## config.mk

```make
export PLATFORM = asap7
export DESIGN_NAME = dct_mac_accum_flat
export DESIGN_NICKNAME = d
export VERILOG_FILES = /design/src/rtl/dct_mac_accum_if.sv /design/src/rtl/dct_mac_accum.sv /design/src/flat_wrapper.sv
export SDC_FILE = /design/constraint.sdc
export NUM_CORES = 1
export LEC_CHECK = 0
export BUFFER_PORTS_ARGS = -buffer_cell BUFx2_ASAP7_75t_R
export CORE_ASPECT_RATIO = 1.4
export CORE_MARGIN = 0.75
export CORE_UTILIZATION = 45
export CORNER = WC
export DETAILED_ROUTE_END_ITERATION = 6
export PLACE_DENSITY = 0.68
export SYNTH_ARGS = -nofsm -noshare
export SYNTH_HDL_FRONTEND = slang
export SYNTH_SLANG_ARGS = --single-unit
```

## constraint.sdc

```tcl
# times in ps, capacitances in fF
create_clock -name clk -period 940 [get_ports clk]
set_input_delay 141 -clock clk [delete_from_list [all_inputs] [get_ports clk]]
set_output_delay 141 -clock clk [all_outputs]
set_load 2 [all_outputs]
```

## src/rtl/dct_mac_accum_if.sv

```systemverilog
// Product-in / coefficient-out bus of the DCT accumulate stage.
// The producer (macu side) uses the master modport; dct_mac_accum uses slave.
interface dct_mac_accum_if #(
  parameter int MULT_W = 20,
  parameter int OUT_W  = 12
);
  logic              ena;
  logic              dstrb;
  logic              mult_vld;
  logic [MULT_W-1:0] mult_res;
  logic [OUT_W-1:0]  dout;
  logic              dout_vld;
  logic              ovf;

  modport master (
    output ena, dstrb, mult_vld, mult_res,
    input  dout, dout_vld, ovf
  );

  modport slave (
    input  ena, dstrb, mult_vld, mult_res,
    output dout, dout_vld, ovf
  );
endinterface

```

## src/rtl/dct_mac_accum.sv

```systemverilog
// dct_mac_accum: sums TERMS signed products into one DCT coefficient,
// rounds half-up, shifts right by SHIFT and presents the result with a
// one-cycle dout_vld pulse. dstrb restarts the group at any time.
// Optional feature: define DCT_ACC_SAT_EN to clamp out-of-range results to
// the OUT_W signed bounds and raise ovf with that result; otherwise the
// result wraps and ovf stays 0.
module dct_mac_accum #(
  parameter int MULT_W = 20,
  parameter int ACC_W  = 24,
  parameter int TERMS  = 8,
  parameter int SHIFT  = 4,
  parameter int OUT_W  = 12
) (
  input  logic             clk,
  input  logic             rst,   // asynchronous, active-low
  dct_mac_accum_if.slave   bus
);

  localparam int CNT_W = (TERMS > 1) ? $clog2(TERMS) : 1;
  localparam logic [CNT_W-1:0] LAST_TERM = CNT_W'(TERMS - 1);
  localparam logic signed [ACC_W:0] HALF_LSB = (ACC_W+1)'(1) <<< (SHIFT - 1);

  logic signed [ACC_W-1:0] acc_q, acc_d;
  logic [CNT_W-1:0]        cnt_q, cnt_d;
  logic [OUT_W-1:0]        dout_q, dout_d;
  logic                    vld_q, vld_d;
  logic                    ovf_q, ovf_d;

  logic signed [ACC_W-1:0] ext;
  logic signed [ACC_W-1:0] sum;
  logic signed [ACC_W:0]   rnd_sum;
  logic signed [ACC_W:0]   r;
  logic [OUT_W-1:0]        coef;
  logic                    coef_ovf;

  assign ext = {{(ACC_W-MULT_W){bus.mult_res[MULT_W-1]}}, bus.mult_res};

  // Datapath: running sum including the current product, then round and scale.
  always_comb begin
    sum     = (cnt_q == '0) ? ext : acc_q + ext;
    // One guard bit so adding the rounding constant can never wrap.
    rnd_sum = {sum[ACC_W-1], sum} + HALF_LSB;
    r       = rnd_sum >>> SHIFT;
  end

`ifdef DCT_ACC_SAT_EN
  localparam logic signed [ACC_W:0] SAT_MAX = (ACC_W+1)'((2 ** (OUT_W-1)) - 1);
  localparam logic signed [ACC_W:0] SAT_MIN = -((ACC_W+1)'(2 ** (OUT_W-1)));

  // Clamp the scaled result to the signed output range and flag the clamp.
  always_comb begin
    coef     = r[OUT_W-1:0];
    coef_ovf = 1'b0;
    if (r > SAT_MAX) begin
      coef     = SAT_MAX[OUT_W-1:0];
      coef_ovf = 1'b1;
    end else if (r < SAT_MIN) begin
      coef     = SAT_MIN[OUT_W-1:0];
      coef_ovf = 1'b1;
    end
  end
`else
  logic unused_r_msbs;

  // Two's-complement wrap: keep only the low OUT_W bits of the scaled result.
  assign coef          = r[OUT_W-1:0];
  assign coef_ovf      = 1'b0;
  assign unused_r_msbs = ^r[ACC_W:OUT_W];
`endif

  // Next-state: group restart, accumulate, or emit a coefficient on the last term.
  always_comb begin
    // NOTE: every output of this block gets a default first so no path can infer a latch.
    acc_d  = acc_q;
    cnt_d  = cnt_q;
    dout_d = dout_q;
    ovf_d  = ovf_q;
    vld_d  = 1'b0;
    if (bus.ena) begin
      if (bus.dstrb) begin
        // Restart wins over completion; a product this cycle becomes term 0.
        cnt_d = '0;
        if (bus.mult_vld) begin
          acc_d = ext;
          cnt_d = CNT_W'(1);
        end
      end else if (bus.mult_vld) begin
        acc_d = sum;
        if (cnt_q == LAST_TERM) begin
          cnt_d  = '0;
          dout_d = coef;
          ovf_d  = coef_ovf;
          vld_d  = 1'b1;
        end else begin
          cnt_d = cnt_q + CNT_W'(1);
        end
      end
    end
  end

  // State registers with asynchronous active-low reset that aborts any group.
  always_ff @(posedge clk or negedge rst) begin
    // NOTE: sequential state uses non-blocking assignments so all registers update together.
    if (!rst) begin
      acc_q  <= '0;
      cnt_q  <= '0;
      dout_q <= '0;
      vld_q  <= 1'b0;
      ovf_q  <= 1'b0;
    end else begin
      acc_q  <= acc_d;
      cnt_q  <= cnt_d;
      dout_q <= dout_d;
      vld_q  <= vld_d;
      ovf_q  <= ovf_d;
    end
  end

  assign bus.dout     = dout_q;
  assign bus.dout_vld = vld_q;
  assign bus.ovf      = ovf_q;

endmodule
```

## src/flat_wrapper.sv

```systemverilog
// flat-port wrapper written by rule: the top's interface ports become plain ports
module dct_mac_accum_flat 
#(
  parameter int MULT_W = 20,
  parameter int ACC_W  = 24,
  parameter int TERMS  = 8,
  parameter int SHIFT  = 4,
  parameter int OUT_W  = 12
)
  (clk, rst, bus_ena, bus_dstrb, bus_mult_vld, bus_mult_res, bus_dout, bus_dout_vld, bus_ovf);
  dct_mac_accum_if #(.MULT_W(MULT_W), .OUT_W(OUT_W)) bus_i ();
  input  logic clk;
  input  logic rst;
  input wire logic [$bits(bus_i.ena)-1:0] bus_ena;
  input wire logic [$bits(bus_i.dstrb)-1:0] bus_dstrb;
  input wire logic [$bits(bus_i.mult_vld)-1:0] bus_mult_vld;
  input wire logic [$bits(bus_i.mult_res)-1:0] bus_mult_res;
  output wire logic [$bits(bus_i.dout)-1:0] bus_dout;
  output wire logic [$bits(bus_i.dout_vld)-1:0] bus_dout_vld;
  output wire logic [$bits(bus_i.ovf)-1:0] bus_ovf;
  assign bus_i.ena = bus_ena;
  assign bus_i.dstrb = bus_dstrb;
  assign bus_i.mult_vld = bus_mult_vld;
  assign bus_i.mult_res = bus_mult_res;
  assign bus_dout = bus_i.dout;
  assign bus_dout_vld = bus_i.dout_vld;
  assign bus_ovf = bus_i.ovf;
  dct_mac_accum #(.MULT_W(MULT_W), .ACC_W(ACC_W), .TERMS(TERMS), .SHIFT(SHIFT), .OUT_W(OUT_W)) u_core (.clk(clk), .rst(rst), .bus(bus_i));
endmodule
```

==> out/metrics.yaml, run 1 <==
critical_path.endpoint_type: "flip-flop"
tightest_slew_ps: 236
htreeDepth: 2
num_antenna_cells: 0
dpl.hpwl_um: 977
status: "completed"
leakage_nw: 584
cp-start-kind: "flip-flop"
drcViolationCount: 0
routed_wl_mm: 1.27
wl_per_cell_um: 2.04
cts-root-buf: "BUFx4"
synth_compound_area_frac: 0.336
hold_path_end: "u_core.bus.dout[9]"
final_common_cell: "INVx1"
final_cell_mix: "49 x INVx1, 38 x BUFx2, 37 x AND2x2"
peakVddDrop_mv: 1.13
r2r-start: "u_core.acc_q[0]"
vias: 4712
worstSetupPathType: "reg -> reg"
stdcell_area_um2: 63.3
synth_comb_area_leader: "compound AO/OA/AOI/OAI gates"
die_height_um: 14.9
cts_buffers: 5
antenna_left: 0
cts.sinks: 32
cap_violations: 0
maxSlewHeadroom: 0.263
reg2reg_to: "u_core.bus.dout[11]"
yosys.area_share.simple: 0.293
ys_seq_area_frac: 0.211
finalHoldViolations: 0
first_global_vias: 4359
io_buffers: 33
finClkSkew_ps: 4.97
fin_nets: 547
fin_total_pwr_uw: 253
first_pass_iters: 6
hold_class: "reg -> reg"
async_flop_share: 1.00
finalMaxSlewViolations: 0
ys.flop_type: "DFFASRHQNx1"
core_um2: 126
setup_slack_ps: 149
arrival_ps: 867
grt_max_degree: 33
timing.final.crit_share: 0.841
cts.path.max_buffers: 2
synthAdderAreaFrac: 0.0104
grt_pass1_wl_mm: 2.07
cts.clk_slew.worst_paths_ps: 35
grt_setup_unrepaired: "false"
dr.first_iter.drc_count: 100
gr-total-overflow: 0
postSynthAreaPerCell_um2: 0.122
synth_warnings: 1
synth_xor_area_frac: 0.0729
synth_cells: 470
synth_seq_cells: 32
synth_area_um2: 57.4
cts_tree: "done"
via_per_inst: 7.60
finalSetupTns_ps: 0
grt.total_usage: 0.0954
die_w_um: 11.0
die_area_um2: 164
fmax_mhz: 1260
postCtsResizedCells: 0
drive_above_1_share: 0.349
powerDensity_nw_per_um2: 4000
setup_viol: 0
instances_no_fill: 620
pre_cts_slack_ps: 106
fin_crit_ps: 791
r2r_cells: 12
io_pins: 39
syn_to_final_growth_pct: 10.2
path_max_fanout: 5
postPlaceCellArea_um2: 62.4
clock_latency_ps: 81
yosysUniqueCellTypes: 48
rows: 49
rrSetupSlack_ps: 149
hp-start: "u_core.bus.dout[9]"
start_util: 0.457
post-cts-setup-buffers: 0
place.gp.congestion: 0.593
place_inst: 612
holdPathStages: 1
hold_buffers: 0
cp.required_ps: 1017
-- worst max-delay path by stage --
| stage | start | end |
|---|---|---|
| 6_report | u_core.acc_q[0] | u_core.bus.dout[11] |
| 5_1_grt | u_core.acc_q[0] | u_core.bus.dout[11] |
| 4_1_cts | u_core.acc_q[0] | u_core.bus.dout[11] |
| 3_5_place_dp | bus_mult_res[0] | u_core.bus.dout[11] |
| 3_3_place_gp | bus_mult_res[0] | u_core.bus.dout[11] |
| 2_1_floorplan | bus_mult_res[0] | u_core.bus.dout[11] |
-- kinds of logic after synthesis --
| group | Yosys count |
|---|---|
| fa+ha+maj | 4 |
| buf+inv | 76 |
| flops | 32 |
| compound gates | 153 |
| other cells | 2 |
| simple gates | 177 |
| xor+xnor | 26 |
-- registers in the layout, summed over array words and instances (netlist names) --
signal	cells
u_core.cnt_q	3
u_core.bus.dout	12
u_core.bus.dout_vld	1
u_core.acc_q	16
-- power breakdown --
group / internal [mW] / switching (mW) / leakage, nW
logic: 0.0867 / 0.0919 / 494
clock network: 0.0121 / 0.0120 / 14.5
registers: 0.0393 / 0.0106 / 75.4
total: 0.138 / 0.114 / 584
-- critical path, stage by stage, from the launching register on --
cell and delay (ps):
DFFASRHQNx1 101, INVx1 28, AND2x2 39, FAx1 48, INVx1 42, MAJx2 66
AO21x1 57, OR4x1 73, AO33x2 82, AO221x1 58, OR5x1 83, OR5x1 73
AND3x2 32
-- per-layer routing --
metal / routed length, um / up-vias / track usage
M4: 90 / 37 / 0.0169
M6: 0 / 0 / 0
M2: 422 / 2613 / 0.191
M7: 0 / - / 0
M5: 39 / 0 / 0.0254
M3: 714 / 271 / 0.223
M1: - / 1791 / -
-- final cells by class --
cell class | count | area, um2
Tie cell | 33 | 1.44
Inverter | 52 | 2.38
Multi-Input combinational cell | 360 | 40.9
Sequential cell | 32 | 12.1
Tap cell | 98 | 2.86
Timing Repair Buffer | 37 | 2.70
Clock inverter | 1 | 0.0729
Fill cell | 701 | 62.5
Clock buffer | 7 | 0.787
-- stage by stage --
step           hold slack (ps)  utilization
6_report                  82.1        0.503
5_1_grt                   85.3        0.503
4_1_cts                   83.4        0.503
3_5_place_dp              83.5        0.496
3_3_place_gp              82.5        0.496
2_1_floorplan             79.0            -
-- Yosys cell counts, types with 15 or more instances --
| cell type | instances | share of area |
|---|---|---|
| INVx1 | 49 | 0.037 |
| NAND2x1 | 27 | 0.041 |
| OR3x1 | 24 | 0.037 |
| OR2x2 | 15 | 0.023 |
| AOI21x1 | 17 | 0.035 |
| AO21x1 | 35 | 0.053 |
| DFFASRHQNx1 | 32 | 0.21 |
| XNOR2x2 | 23 | 0.064 |
| AND2x2 | 37 | 0.056 |
| BUFx2 | 17 | 0.022 |
| AND3x1 | 22 | 0.034 |
| OA211x2 | 17 | 0.035 |
(Power assumes the default switching activity.)
==> run 2, diff against run 1 <==
Clock period 940 ps to 770 ps, I/O delays scaled along.
==> out/metrics.yaml, run 2 (synthesis gave the netlist of run 1 again) <==
post-cts-setup-buffers: 0
final_common_cell: "INVx1"
pre_cts_slack_ps: 22.3
setup_slack_ps: 30.6
hold_buffers: 0
finalSetupTns_ps: 0
antenna_left: 0
fin_nets: 554
timing.final.crit_share: 0.960
vias: 4734
fin_crit_ps: 739
wl_per_cell_um: 2.04
crit_slowest_cell: "DFFASRHQNx1"
cts-root-buf: "BUFx4"
powerDensity_nw_per_um2: 4880
routed_wl_mm: 1.28
first_pass_iters: 4
crit_path_cell_trace: "INVx1 -> AND2x2 -> FAx1 -> INVx1 -> MAJx2 -> AO21x1 -> OR4x1 -> AO33x2 -> AO221x1 -> OR5x1 -> OR5x1 -> AND3x2"
num_antenna_cells: 0
fmax_mhz: 1350
cts_tree: "done"
start_util: 0.457
cts.clk_slew.worst_paths_ps: 34
fin_total_pwr_uw: 311
die_height_um: 14.9
first_global_vias: 4357
postCtsResizedCells: 0
critical_path.endpoint_type: "flip-flop"
clock_latency_ps: 81
dpl.hpwl_um: 998
cp.required_ps: 847
finalHoldViolations: 0
io_pins: 39
grt_setup_unrepaired: "false"
arrival_ps: 816
stdcell_area_um2: 63.8
worstSetupPathType: "reg -> reg"
io_buffers: 33
place.gp.congestion: 0.604
drive_above_1_share: 0.357
peakVddDrop_mv: 1.46
syn_to_final_growth_pct: 11.1
hold_class: "in -> reg"
grt_max_degree: 33
maxSlewHeadroom: 0.284
final_cell_mix: "49 x INVx1, 44 x BUFx2, 37 x AND2x2"
slowest_delay_ps: 100
largest_register_ffs: 16
grt_pass1_wl_mm: 2.03
cts.sinks: 32
tightest_slew_ps: 229
fillers: 715
seqCellArea_um2: 12.1
largest_register: "u_core.acc_q"
dr.first_iter.drc_count: 117
die_area_um2: 164
path_max_fanout: 5
cap_violations: 0
gr-total-overflow: 0
drcViolationCount: 0
cts.path.max_buffers: 2
die_w_um: 11.0
grt.total_usage: 0.0944
via_per_inst: 7.55
core_um2: 126
finClkSkew_ps: 5.07
leakage_nw: 591
setup_viol: 0
cp-start-kind: "flip-flop"
cts_buffers: 5
multi_input_area_um2: 40.9
postPlaceCellArea_um2: 62.9
htreeDepth: 2
status: "completed"
rows: 49
finalMaxSlewViolations: 0
## run 2: critical path, delay by kind of cell (launching register included)
kind	cells	cell delay (ps)
adder cells (fa/ha/maj)	2	101
AND/OR/NAND/NOR	5	293
AO/OA/AOI/OAI	3	173
buffers and inverters	2	66
flip-flops	1	100
## run 2: per-layer routing
metal | vias up | routed length (um) | GRT usage
M1 | 1806 | - | -
M2 | 2677 | 423 | 0.182
M3 | 220 | 720 | 0.220
M5 | 0 | 40 | 0.0291
M6 | 0 | 0 | 0
M4 | 31 | 92 | 0.0196
M7 | - | 0 | 0
## run 2: layout make-up
class / instances / share of cell area
timing repair buffer: 44 / 0.0505
tap: 98 / 0.0448
clock inverter: 1 / 0.00114
clock buffer: 7 / 0.0123
inverter: 52 / 0.0373
sequential: 32 / 0.190
multi-input combinational: 360 / 0.641
tie: 33 / 0.0226
## run 2: report_power, final
group | switching (mW) | internal (mW)
clock | 0.0144 | 0.0148
sequential | 0.0122 | 0.0479
combinational | 0.114 | 0.108
## run 2: per-stage QoR
step / cells / util / hold slack, ps
2_1_floorplan: 501 / - / 79.0
3_3_place_gp: 619 / 0.500 / 82.5
3_5_place_dp: 619 / 0.500 / 83.3
4_1_cts: 627 / 0.507 / 62.5
5_1_grt: 627 / 0.507 / 62.6
6_report: 627 / 0.507 / 64.4
## run 2: worst paths after layout
check,startpoint,end,slack [ps],depth (start not counted)
setup / recovery,u_core.acc_q[0],u_core.bus.dout[11],31,12
hold / removal,bus_ena,u_core.cnt_q[2],64,2
setup reg to reg,u_core.acc_q[0],u_core.bus.dout[11],31,12
hold reg to reg,u_core.bus.dout[1],u_core.bus.dout[1],82,1
max in group asynchronous,rst,u_core.acc_q[9],644,1
min in group asynchronous,rst,u_core.acc_q[4],74,1
==> run 3, diff against run 2 <==
Settings changed: PLACE_DENSITY 0.68 to default, SETUP_SLACK_MARGIN from default to 40.0.
==> out/metrics.yaml, run 3 (synthesis gave the netlist of run 1 again) <==
antenna_left: 0
arrival_ps: 791
fin_crit_ps: 712
io_pins: 39
powerDensity_nw_per_um2: 4910
leakage_nw: 600
postPlaceCellArea_um2: 63.1
fmax_mhz: 1400
grt_pass1_wl_mm: 2.12
final_cell_mix: "49 x BUFx2, 48 x INVx1, 37 x AND2x2"
gr-total-overflow: 0
rows: 49
first_pass_iters: 4
multi_input_area_um2: 40.9
finalMaxSlewViolations: 0
htreeDepth: 2
start_util: 0.457
grt_setup_unrepaired: "false"
num_antenna_cells: 0
finClkSkew_ps: 6.23
dpl.hpwl_mm: 1.04
largest_register_ffs: 16
critical_path.endpoint_type: "flip-flop"
syn_to_final_growth_pct: 12.1
cap_violations: 0
io_buffers: 33
peakVddDrop_mv: 1.56
cts_buffers: 5
finish.utilization: 0.512
hold_buffers: 0
cp.required_ps: 849
place.gp.congestion: 0.582
finalHoldViolations: 0
cts-root-buf: "BUFx4"
worstSetupPathType: "reg -> reg"
fillers: 752
grt_max_degree: 24
die_w_um: 11.0
grt.total_usage: 0.0994
clock_latency_ps: 81
drive_above_1_share: 0.368
first_global_vias: 4398
die_height_um: 14.9
finalSetupTns_ps: 0
via_per_inst: 7.39
core_um2: 126
cts.sinks: 32
timing.final.crit_share: 0.925
fin_total_pwr_uw: 316
routed_wl_mm: 1.34
vias: 4680
wl_per_cell_um: 2.11
dr.first_iter.drc_count: 121
cp-start-kind: "flip-flop"
path_max_fanout: 5
tightest_slew_ps: 206
status: "completed"
fin_nets: 560
drcViolationCount: 0
seqCellArea_um2: 12.1
setup_viol: 0
cts.clk_slew.worst_paths_ps: 39
final_common_cell: "BUFx2"
cts.path.max_buffers: 2
cts_tree: "done"
r2r_cells: 12
largest_register: "u_core.acc_q"
hold_class: "in -> async"
die_area_um2: 164
stdcell_area_um2: 64.3
maxSlewHeadroom: 0.355
run 3: changes by cell type in the layout (fill, tap and decap cells not counted):
cell / before / now
BUFx2: 44 / 49
BUFx6f: 0 / 1
BUFx3: 1 / 0
INVx4: 2 / 3
INVx2: 1 / 2
AO21x2: 0 / 1
INVx1: 49 / 48
AO21x1: 35 / 34
run 3: area by class of cell:
cell class,instances,share of cell area
clock buffer,6,0.0111
timing repair buffer,50,0.0578
tie,33,0.0224
multi-input combinational,360,0.636
inverter,52,0.0372
tap,98,0.0444
sequential,32,0.189
clock inverter,2,0.00249
run 3: stage by stage:
stage	worst slack, ps	std cells	hold slack [ps]
floorplan	50.1	501	79.0
global placement	28.9	621	82.8
detailed placement	24.6	621	83.6
CTS	43.2	630	29.9
global route	41.1	633	28.7
finish	57.7	633	29.5
run 3: per-layer routing:
layer | up-vias | global-route usage | wire [um]
M4 | 30 | 0.0122 | 62
M3 | 202 | 0.239 | 761
M7 | - | 0 | 0
M2 | 2630 | 0.197 | 475
M1 | 1818 | - | -
M6 | 0 | 0 | 0
M5 | 0 | 0.0241 | 36
run 3: what timing repair did:
| action | 4_1_cts | 5_1_grt |
|---|---|---|
| pin swaps | 0 | 5 |
| setup endpoints to repair | 4 | 5 |
| setup buffers | 1 | 3 |
| resized for setup | 1 | 1 |
run 3: path summary, 6_finish.rpt:
kind	end	slack (ps)	from
max in group asynchronous	u_core.bus.dout[2]	597	rst
hold / removal	u_core.acc_q[14]	30	rst
hold reg to reg	u_core.bus.dout[1]	83	u_core.bus.dout[1]
setup / recovery	u_core.bus.dout[11]	58	u_core.acc_q[0]
setup reg to reg	u_core.bus.dout[11]	58	u_core.acc_q[0]
min in group clk	u_core.cnt_q[2]	61	bus_ena
run 3: power by group:
group / switching (mW) / total, mW / internal [mW]
logic: 0.115 / 0.225 / 0.110
registers: 0.0122 / 0.0602 / 0.0479
clock network: 0.0159 / 0.0303 / 0.0144
total: 0.143 / 0.316 / 0.172
run 3: worst max-delay path: stages, from the launching register on:
cell and delay [ps]:
DFFASRHQNx1 100, INVx2 21, AND2x2 37, FAx1 41, INVx1 28, MAJx2 56
AND4x1 33, OR4x1 67, AO33x2 72, AO221x1 55, OR5x1 95, OR5x1 72
AND3x2 32
